==> config.mk <==
export PLATFORM = asap7
export DESIGN_NAME = change_dispenser
export DESIGN_NICKNAME = d
export VERILOG_FILES = /design/src/rtl/vm_pkg.sv /design/src/rtl/coin_select.sv /design/src/rtl/change_dispenser.sv
export SDC_FILE = /design/constraint.sdc
export NUM_CORES = 1
export LEC_CHECK = 0
export BUFFER_PORTS_ARGS = -buffer_cell BUFx2_ASAP7_75t_R
export CORE_MARGIN = 1.5
export CORE_UTILIZATION = 50
export CORNER = TC
export CTS_CLUSTER_DIAMETER = 5
export DETAILED_ROUTE_END_ITERATION = 8
export GPL_TIMING_DRIVEN = 0
export PLACE_DENSITY = 0.76
export SYNTH_ARGS = -nofsm -noshare
export SYNTH_HDL_FRONTEND = slang
export SYNTH_HIERARCHICAL = 1
export SYNTH_MINIMUM_KEEP_SIZE = 0
export SYNTH_SLANG_ARGS = --single-unit
==> constraint.sdc <==
# times in ps, capacitances in fF
create_clock -name clk -period 340 [get_ports clk]
set_input_delay 17 -clock clk [delete_from_list [all_inputs] [get_ports clk]]
set_output_delay 17 -clock clk [all_outputs]
set_load 1 [all_outputs]
==> src/rtl/vm_pkg.sv <==
// Shared vending-machine definitions: coin codes, coin values and the change FSM state type.
// Coin code 3 (QUARTER) is only produced when CHANGE_QUARTER_EN is defined.
package vm_pkg;

  localparam logic [1:0] PENNY   = 2'd0;
  localparam logic [1:0] NICKEL  = 2'd1;
  localparam logic [1:0] DIME    = 2'd2;
  localparam logic [1:0] QUARTER = 2'd3;

  localparam int unsigned VAL_NICKEL  = 5;
  localparam int unsigned VAL_DIME    = 10;
  localparam int unsigned VAL_QUARTER = 25;

  typedef enum logic [1:0] {
    IDLE   = 2'd0,
    SELECT = 2'd1,
    ISSUE  = 2'd2,
    DONE   = 2'd3
  } state_t;

  // Pennies are never dispensed, so they carry no payable value here.
  function automatic int unsigned coin_value(input logic [1:0] code);
    case (code)
      NICKEL:  return VAL_NICKEL;
      DIME:    return VAL_DIME;
      QUARTER: return VAL_QUARTER;
      default: return 0;
    endcase
  endfunction

endpackage

==> src/rtl/coin_select.sv <==
// Combinational coin picker: largest available coin not exceeding the remaining balance.
// Quarter support is compiled in with CHANGE_QUARTER_EN.
module coin_select
  import vm_pkg::*;
#(
  parameter int CENT_W = 8
) (
  input  logic [CENT_W-1:0] remaining,
  input  logic              dime_empty,
  input  logic              nickel_empty,
`ifdef CHANGE_QUARTER_EN
  input  logic              quarter_empty,
`endif
  output logic              found,
  output logic [1:0]        code,
  output logic [CENT_W-1:0] value
);

  // Later tests override earlier ones, so the last match is the highest priority coin.
  always_comb begin
    found = 1'b0;
    code  = PENNY;
    if (remaining >= CENT_W'(VAL_NICKEL) && !nickel_empty) begin
      found = 1'b1;
      code  = NICKEL;
    end
    if (remaining >= CENT_W'(VAL_DIME) && !dime_empty) begin
      found = 1'b1;
      code  = DIME;
    end
`ifdef CHANGE_QUARTER_EN
    if (remaining >= CENT_W'(VAL_QUARTER) && !quarter_empty) begin
      found = 1'b1;
      code  = QUARTER;
    end
`endif
  end

  assign value = CENT_W'(coin_value(code));

endmodule

==> src/rtl/change_dispenser.sv <==
// Converts a refund amount into a stream of coin codes for the hopper, reporting unpaid cents.
// Defining CHANGE_QUARTER_EN adds the quarter_empty input and quarter dispensing.
//
// state  | meaning
// IDLE   | waiting for a refund request, req_ready high
// SELECT | choosing the next coin from remaining balance and empty flags
// ISSUE  | presenting one coin until the hopper takes it
// DONE   | done pulse with owed valid, then back to IDLE
module change_dispenser
  import vm_pkg::*;
#(
  parameter int CENT_W = 8
) (
  input  logic              clk,
  input  logic              rst_n,
  input  logic              req_valid,
  input  logic [CENT_W-1:0] req_amount,
  output logic              req_ready,
  input  logic              dime_empty,
  input  logic              nickel_empty,
`ifdef CHANGE_QUARTER_EN
  input  logic              quarter_empty,
`endif
  output logic              coin_valid,
  output logic [1:0]        coin,
  input  logic              coin_ready,
  output logic              done,
  output logic [CENT_W-1:0] owed
);

  state_t              state;
  logic [CENT_W-1:0]   remaining;
  logic [CENT_W-1:0]   coin_val;
  logic [CENT_W-1:0]   rem_next;
  logic                sel_found;
  logic [1:0]          sel_code;
  logic [CENT_W-1:0]   sel_value;

  coin_select #(.CENT_W(CENT_W)) u_coin_select (
    .remaining    (remaining),
    .dime_empty   (dime_empty),
    .nickel_empty (nickel_empty),
`ifdef CHANGE_QUARTER_EN
    .quarter_empty(quarter_empty),
`endif
    .found        (sel_found),
    .code         (sel_code),
    .value        (sel_value)
  );

  // A coin is only chosen when remaining covers it, so this never wraps.
  assign rem_next = remaining - coin_val;

  always_ff @(posedge clk or negedge rst_n) begin
    if (!rst_n) begin
      state      <= IDLE;
      remaining  <= '0;
      coin_val   <= '0;
      req_ready  <= 1'b1;
      coin_valid <= 1'b0;
      coin       <= PENNY;
      done       <= 1'b0;
      owed       <= '0;
    end else begin
      done <= 1'b0;
      case (state)
        IDLE: begin
          if (req_valid) begin
            remaining <= req_amount;
            req_ready <= 1'b0;
            state     <= SELECT;
          end
        end
        SELECT: begin
          if (sel_found) begin
            coin       <= sel_code;
            coin_val   <= sel_value;
            coin_valid <= 1'b1;
            state      <= ISSUE;
          end else begin
            done  <= 1'b1;
            owed  <= remaining;
            state <= DONE;
          end
        end
        ISSUE: begin
          if (coin_ready) begin
            coin_valid <= 1'b0;
            remaining  <= rem_next;
            if (rem_next < CENT_W'(VAL_NICKEL)) begin
              done  <= 1'b1;
              owed  <= rem_next;
              state <= DONE;
            end else begin
              state <= SELECT;
            end
          end
        end
        DONE: begin
          req_ready <= 1'b1;
          state     <= IDLE;
        end
        default: state <= IDLE;
      endcase
    end
  end

endmodule

==> results by stage, run 1 <==
Place:
- The final weighted congestion in routability-driven placement is 0.527.
- The number of input and output port buffers inserted is 26.
- The half-perimeter wire length after detailed placement is approximately 400 µm.

Yosys:
- The most frequent cell after synthesis is DFFASRHQNx1.
- The post-synthesis share of cell area spent on xor and xnor gates is 0.0726.
- By area the synthesized netlist is led by DFFASRHQNx1 40%, AO21x1 6.3%, XNOR2x2 6.1%.
- Of the post-synthesis cell area, the dominant cell type holds 0.404.
- Synthesis inferred 31 register bits.
- The adder-cell area share of the yosys netlist is 0.0205.
- Sorting the synthesized cells by how often they occur yields 31 x DFFASRHQNx1, 28 x INVx1, 21 x AO21x1.
- The synthesized design spends more area on one cell type than any other, namely DFFASRHQNx1.
- The cell area that synthesis handed to floorplanning was 29.1 µm².
- The complex-gate fraction of the synthesized area is 0.273.
- Counting flops with an async set or reset pin after synthesis yields a share of 1.00.
- By area, the combinational part of the netlist is dominated by compound AO/OA/AOI/OAI gates.
- The number of warning messages in the yosys log is 33.
- The main flop type after synthesis is DFFASRHQNx1.
- The post-synthesis cell type count is 35.
- The mean instance size in the synthesized netlist is 0.138 µm².
- The sequential share of the synthesized area is 0.404.
- The count of mapped cells out of synthesis is 211.
- The post-synthesis share of cell area spent on and, or, nand and nor gates is 0.128.

Layout:
- The layout-stage area growth over the synthesis result is 23.2%.
- In the final design database the tool counted 304 nets.
- The count of antenna diodes in the layout is 0.
- Of the cells placed in the final design, the portion with a size suffix greater than 1 is 0.421.

Global route:
- In this run the most used layer during global routing was M2.
- The wire length of the first global-routing pass is 880 µm.
- The number of global-route vias before repair is 1,896.
- The remaining global-route overflow is 0.
- In the global route stage, M3 resource usage came out at 0.121.
- Entering global routing, the biggest net connects 32 pins.
- For this run, global-route usage on M4 was measured as 0.0216.
- For this run, the total global-route usage over all layers was measured as 0.0612.
- The global routing usage on M2 is 0.140.

Timing:
- On the final layout, the worst clock skew is 4.79 ps.
- Setup repair after global routing could not meet its margin everywhere.
- Once routing completed, OpenROAD measured the worst setup slack at -24.6 ps.
- Setup violations remaining at the end of the flow were counted as 10.
- In the finished design, the share of the clock period the worst path needs comes to 1.07.
- The number of max-slew violations in the final report is 0.
- The count of endpoints failing hold in the final timing report came to 0.
- For the final routed database, the setup TNS stands at -185 ps.
- The relative slew slack is 0.573.
- Timing would allow up to 2740 MHz.
- The measured slew at the worst slew-check pin is 137 ps.
- The time the worst path needs with I/O delays and setup is 365 ps.

Worst setup path:
- The delay of the slowest cell on the worst path is 65 ps.
- STA classifies the critical path endpoint as a flop.
- The critical-path maximum fanout is 7.
- The critical path data arrival time is 410 ps.
- At the worst endpoint, the required time is 385 ps.
- Among cell families on the critical path, the largest total delay comes from simple AND/OR/NAND/NOR gates.
- Walking the worst path, the cells encountered are INVx1, AND2x2, FAx1, MAJx2, MAJx2, XNOR2x2, AND3x1, AND4x2, OAI21x1, AO32x1.
- The cell that appears most often on the critical path is MAJx2.
- The number of buffers and inverters on the critical path is 1.
- The critical path class is reg2reg.
- The cell with the biggest individual delay on the critical path is DFFASRHQNx1.
- The worst setup path is launched from a flop.

Power and ir drop:
- The leakage dissipation is 24.2 nW.
- The share of total power dissipated in combinational logic is 0.623.
- The power per standard cell area is approximately 22,000 nW/µm².
- Summing internal, switching and leakage power gives 806 µW.
- The power spent charging and discharging nets is 320 µW.
- The internal portion of the total power is 486 µW.
- The fraction of power consumed by the clock network is 0.094.
- The worst voltage drop across the vdd grid is 4390 µV.
- The part of the total power dissipated in sequential elements is 0.283.
- Of the total power, the share spent switching nets is 0.397.

CTS:
- The clock edge transition at the registers on the reported setup and hold paths is 31 ps.
- The number of clock buffers inserted by TritonCTS is 5.
- The library cell used as clock root buffer is BUFx2.
- In this run the number of H-tree levels came out at 2.
- TritonCTS built the clock tree.
- The maximum buffer depth of the clock tree is 2.
- The clock insertion delay at the later pin of the skew report is 51 ps.
- The total number of clock tree sinks is 31.

Routing:
- The total DRC errors in the routed layout is 0.
- The ratio of routed vias to standard cells is 6.09.
- The number of detailed-route iterations in the first pass is 4.
- The count of antenna-violating nets left after detailed routing is 0.
- Across all layers, the routed design uses around 2.1k vias.
- Dividing the detail-routed wire length by the instance count gives 1.56 µm.
- The detailed router finished its first iteration with 66 violations.
- Wires add up to 536 µm.

Floorplanning:
- The chip width is 10.6 µm.
- The core area is about 56 µm².
- The effective utilization at floorplan is 0.524.
- The die extent in y is 10.6 µm.
- The floorplan has 27 rows.
- The floorplan step defined a die boundary enclosing 113 µm².
- The I/O pin count is 27.

Min path:
- The tightest min-delay check is of the in2async type.

Run:
- The total of max-cap violations is 0.

Outcome:
- The flow ran to the end, but the final reports show violations.
- The final reports fail on setup timing.
==> cell families (layout without fill, tap and decap cells) <==
group / Yosys count / in the layout
AND/OR/NAND/NOR: 41 / 41
adder cells (fa/ha/maj): 4 / 4
other: 2 / 35
flip-flops: 31 / 31
XOR/XNOR: 13 / 13
buffers and inverters: 49 / 94
AO/OA/AOI/OAI: 71 / 72
==> path summary, 6_finish.rpt <==
check	cells past startpoint	slack, ps	start	end
setup / recovery	10	-25	coin_val[0]$_DFFE_PN0P_	owed[4]$_DFFE_PN0P_
hold / removal	2	0.5	rst_n	coin_val[1]$_DFFE_PN0P_
setup reg to reg	10	-25	coin_val[0]$_DFFE_PN0P_	owed[4]$_DFFE_PN0P_
hold reg to reg	1	55	owed[7]$_DFFE_PN0P_	owed[7]$_DFFE_PN0P_
max in group asynchronous	2	277	rst_n	req_ready$_DFFE_PN1P_
min in group clk	4	4	req_amount[7]	remaining[7]$_DFFE_PN0P_
==> timing repair <==
item / in CTS / in global routing
pin swaps: 5 / 2
hold buffers: 4 / 1
hold endpoints to repair: 34 / 1
gates resized for setup: 0 / 2
setup buffers: 5 / 1
cloned: 1 / 0
endpoints found under the setup margin: 12 / 23
==> power by group through the flow <==
stage / registers, mW / logic, mW / clock network [mW]
2_1_floorplan: 0.229 / 0.416 / 0
3_3_place_gp: 0.235 / 0.477 / 0
3_5_place_dp: 0.236 / 0.480 / 0
4_1_cts: 0.228 / 0.500 / 0.0765
5_1_grt: 0.232 / 0.529 / 0.0801
6_report: 0.228 / 0.502 / 0.0761
==> registers in the layout, indices dropped and copies added, names as in the netlist <==
name	count
coin_val	8
owed	8
remaining	8
coin	2
state	2
coin_valid	1
done	1
req_ready	1
==> layer usage <==
| layer | wire, µm | vias to the layer above |
|---|---|---|
| M1 | - | 818 |
| M2 | 216 | 1162 |
| M3 | 256 | 99 |
| M4 | 51 | 16 |
| M5 | 11 | 0 |
| M6 | 0 | 0 |
| M7 | 0 | - |
==> stage by stage <==
stage	util	area, µm²	hold WS, ps	setup WS [ps]	cells
6_report	0.646	35.9	0.450	-24.6	344
5_1_grt	0.646	35.9	1.19	-36.8	344
4_1_cts	0.643	35.7	0.184	-26.4	342
3_5_place_dp	0.613	34.0	45.5	-58.0	324
3_3_place_gp	0.613	34.0	44.9	-60.1	324
2_1_floorplan	-	30.5	-9.67	-36.5	244
==> cell usage in the layout, fill, tap and decap left out, types with 4 or more instances in the layout <==
cell / n
BUFx2: 47
DFFASRHQNx1: 31
AND2x2: 8
TIELOx1: 4
BUFx3: 8
AO21x1: 21
AO32x1: 4
INVx2: 4
NOR2x1: 11
OA21x2: 11
INVx1: 27
OAI21x1: 5
NAND2x1: 11
OA22x2: 4
XNOR2x2: 11
AOI21x1: 7
OA211x2: 13
TIEHIx1: 31
==> cell type report <==
class / instances / area [µm²]
buffer: 15 / 1.27
inverter: 34 / 1.65
multi-input combinational: 130 / 14.5
tie: 35 / 1.53
clock inverter: 1 / 0.0729
sequential: 31 / 11.8
timing repair buffer: 37 / 2.78
fill: 308 / 19.6
clock buffer: 7 / 0.744
tap: 54 / 1.57
Note: power is estimated with default switching activity, not from simulation.
==> run 2: changes to the inputs <==
--- a/config.mk
+++ b/config.mk
@@ -5,6 +5,7 @@
 export SDC_FILE = /design/constraint.sdc
 export NUM_CORES = 1
 export LEC_CHECK = 0
+export ABC_CLOCK_PERIOD_IN_PS = 320
 export BUFFER_PORTS_ARGS = -buffer_cell BUFx2_ASAP7_75t_R
 export CORE_MARGIN = 1.5
 export CORE_UTILIZATION = 50
==> constraint.sdc (replaced) <==
# times in ps, capacitances in fF
create_clock -name clk -period 320 [get_ports clk]
set_input_delay 64 -clock clk [delete_from_list [all_inputs] [get_ports clk]]
set_output_delay 64 -clock clk [all_outputs]
set_load 1 [all_outputs]
==> run 2 against run 1 <==
Compared with the run above:
- the flow still finishes with violations (setup timing)
- via count rose by 1.0%
- sequential share of layout area fell by 0.33 points
- die area did not move
- count of clock-buffer cells in the layout rose by 1
- first-iteration DRC count fell by 41%
- critical endpoint is now owed[6]$_DFFE_PN0P_
==> results by stage, run 2 (synthesis gave the netlist of run 1 again) <==
Place:
- The worst slack at placement is -79.2 ps.
- Port buffering added 26 buffers.
- Once placement finished, the instance area stood at 34.0 µm².
- The final weighted congestion in routability-driven placement is roughly 0.52.
- After legalization and detailed placement, the total HPWL measured 409 µm.

Worst setup path:
- For the worst flop-to-flop path, the logic depth is 10.
- The endpoint type of the worst setup path is a flop.
- The required time reported for the critical path endpoint is roughly 370 ps.
- The worst register-to-register path ends at owed[6]$_DFFE_PN0P_.
- The minimum setup slack among reg-to-reg paths is -53 ps.
- Of all nets on the critical path, the largest fanout is 7.
- The category of the worst setup path launch point is a flop.
- In this run the critical register-to-register path is launched from coin_val[0]$_DFFE_PN0P_.
- Data on the critical path arrives at its endpoint at 419 ps.
- The capturing instance or port of the critical path is owed[6]$_DFFE_PN0P_.
- The critical path class is reg2reg.
- Tracing the worst setup path back leads to its startpoint at coin_val[0]$_DFFE_PN0P_.

Layout:
- The count of antenna diodes in the layout is 0.
- The post-route standard cell area excluding fillers is 36.2 µm².
- The largest registers in the layout are coin_val (8), owed (8), remaining (8).
- At the end of the flow, the number of nets in the layout was 306.
- In the layout the commonest cells are 42 x BUFx2, 31 x DFFASRHQNx1, 31 x TIEHIx1.
- The library cell used most frequently in the layout, excluding fill and tap cells, is BUFx2.
- The post-route core utilization is 0.653.
- Relative to the synthesized area, the layout overhead comes to 24.5%.
- The share of cells above drive strength 1 is 0.428.

CTS:
- In this run the deepest clock path goes through 2 buffers.
- TritonCTS built the clock tree.
- The library cell used as clock root buffer is BUFx2.
- The number of buffers added to fix hold violations after cts is 0.
- The deepest level of the CTS H-tree is 2.
- Clock-pin slew was measured on the worst setup and hold paths at 31 ps.
- Clock latency on the worst-skew pair, taken at its later pin, is 51 ps.
- The number of clock buffers added by TritonCTS is 5.
- The total number of clock tree sinks is 31.

Run:
- Across the run, the number of max-cap violations was 0.

Floorplanning:
- The count of standard-cell rows is 27.
- 27 I/O pins were placed.
- The floorplan step set the die height to 10.6 µm.
- The floorplan step defined a core boundary enclosing about 56 µm².
- The area enclosed by the die boundary is 113 µm².
- For this configuration, the core starts out at a cell density of 0.524.
- Measured along the x axis, the die boundary spans 10.6 µm.

Routing:
- In this run the remaining antenna-violating nets after routing total 0.
- The final layout contains routed wiring with a total length of ~570 µm.
- Using the TritonRoute via totals, the vias-per-cell ratio works out to ~6.1.
- The first routing iteration left 39 violations.
- Across all layers, the routed design uses 2,116 vias.
- Before antenna repair, the detailed router went through 4 iterations.
- Dividing the detail-routed wire length by the instance count gives 1.64 µm.
- The total DRC errors in the routed layout is 0.

Outcome:
- The flow ran to the end, but the final reports show violations.
- The final reports fail on setup timing.

Global route:
- The number of global-route vias before repair is 1,936.
- The total overflow left after global routing is 0.
- The global router's overall resource usage is 0.0649.
- The wire length of the first global-routing pass is 933 µm.
- Entering global routing, the biggest net connects 32 pins.

Timing:
- Once routing completed, OpenROAD measured the worst setup slack at -53.3 ps.
- Static timing analysis puts the maximum clock frequency at 2680 MHz.
- The count of endpoints failing hold in the final timing report is 0.
- Setup repair after global routing could not meet its margin everywhere.
- The final critical-path share of the clock period is 1.17.
- Measured against its own limit, the worst slew margin works out to 0.577.
- The number of max-slew violations in the final report came to 0.
- The smallest clock period supported by the final layout is computed as between 300 and 400 ps.
- The final setup TNS is -505 ps.
- The worst-case clock skew is 4.76 ps.
- The measured slew at the worst slew-check pin is 135 ps.
- Hold timing on the final database bottoms out at a slack of 30.6 ps.
- Setup violations remaining at the end of the flow were counted as 11.

Power and ir drop:
- The worst voltage drop across the vdd grid is roughly 5000 µV.
- In this run the power density over the cells is 24,200 nW/µm².
- The leakage dissipation is between 20 and 30 nW.

Min path:
- The worst hold-check path type is in2async.
[run 2: changes by cell type in the layout (fill, tap and decap cells not counted)]
cell	change
AND3x1	-1
INVx3	-1
BUFx2	-5
BUFx8	+1
AND3x2	+1
BUFx6f	+2
BUFx10	-1
BUFx3	+6
[run 2: final cells by class]
type	instances	area, µm²
inverters	34	1.65
tie cells	35	1.53
fillers	328	19.3
repair buffers	39	3.03
well taps	54	1.57
multi-input cells	130	14.5
clock buffers	8	0.787
plain buffers	15	1.40
flip-flops and latches	31	11.8
[run 2: worst max-delay path, cell delays in order (launching register included)]
cell         delay (ps)
DFFASRHQNx1          65
INVx1                15
AND2x2               26
FAx1                 38
XNOR2x2              45
XNOR2x2              29
AO21x1               16
AND3x1               24
AND4x2               48
OAI21x1              21
AO32x1               39
[run 2: worst min path at each step]
stage	from	endpoint	slack, ps	cells after the start
3_5_place_dp	owed[7]$_DFFE_PN0P_	owed[7]$_DFFE_PN0P_	58	1
2_1_floorplan	rst_n	req_ready$_DFFE_PN1P_	37	0
4_1_cts	rst_n	remaining[0]$_DFFE_PN0P_	33	1
3_3_place_gp	owed[7]$_DFFE_PN0P_	owed[7]$_DFFE_PN0P_	58	1
5_1_grt	rst_n	remaining[1]$_DFFE_PN0P_	33	1
6_report	rst_n	remaining[2]$_DFFE_PN0P_	31	1
[run 2: repair_timing]
action,in CTS,in global routing
pin swaps,11,7
setup buffers,6,6
setup endpoints to repair,25,26
gates cloned,1,1
gates resized for setup,2,6
[run 2: stage by stage]
stage                     total power, mW  std cells
final                               0.877        346
after global routing                0.915        346
after CTS                           0.859        339
after detailed placement            0.763        324
after global placement              0.757        324
after floorplan                     0.685        244
[run 2: power breakdown]
| group | internal, mW | switching [mW] | leakage (nW) |
|---|---|---|---|
| Sequential | 0.193 | 0.0481 | 5.42 |
| Combinational | 0.298 | 0.260 | 18.7 |
| Clock | 0.0397 | 0.0386 | 0.887 |
| Total | 0.530 | 0.347 | 25.0 |
[run 2: layer usage]
layer  vias to the layer above  track usage  wire, µm
M7                           -            0         0
M6                           0            0         0
M5                           0       0.0179        13
M4                          15       0.0234        65
M3                         124        0.127       272
M2                        1155        0.148       215
M1                         822            -         -
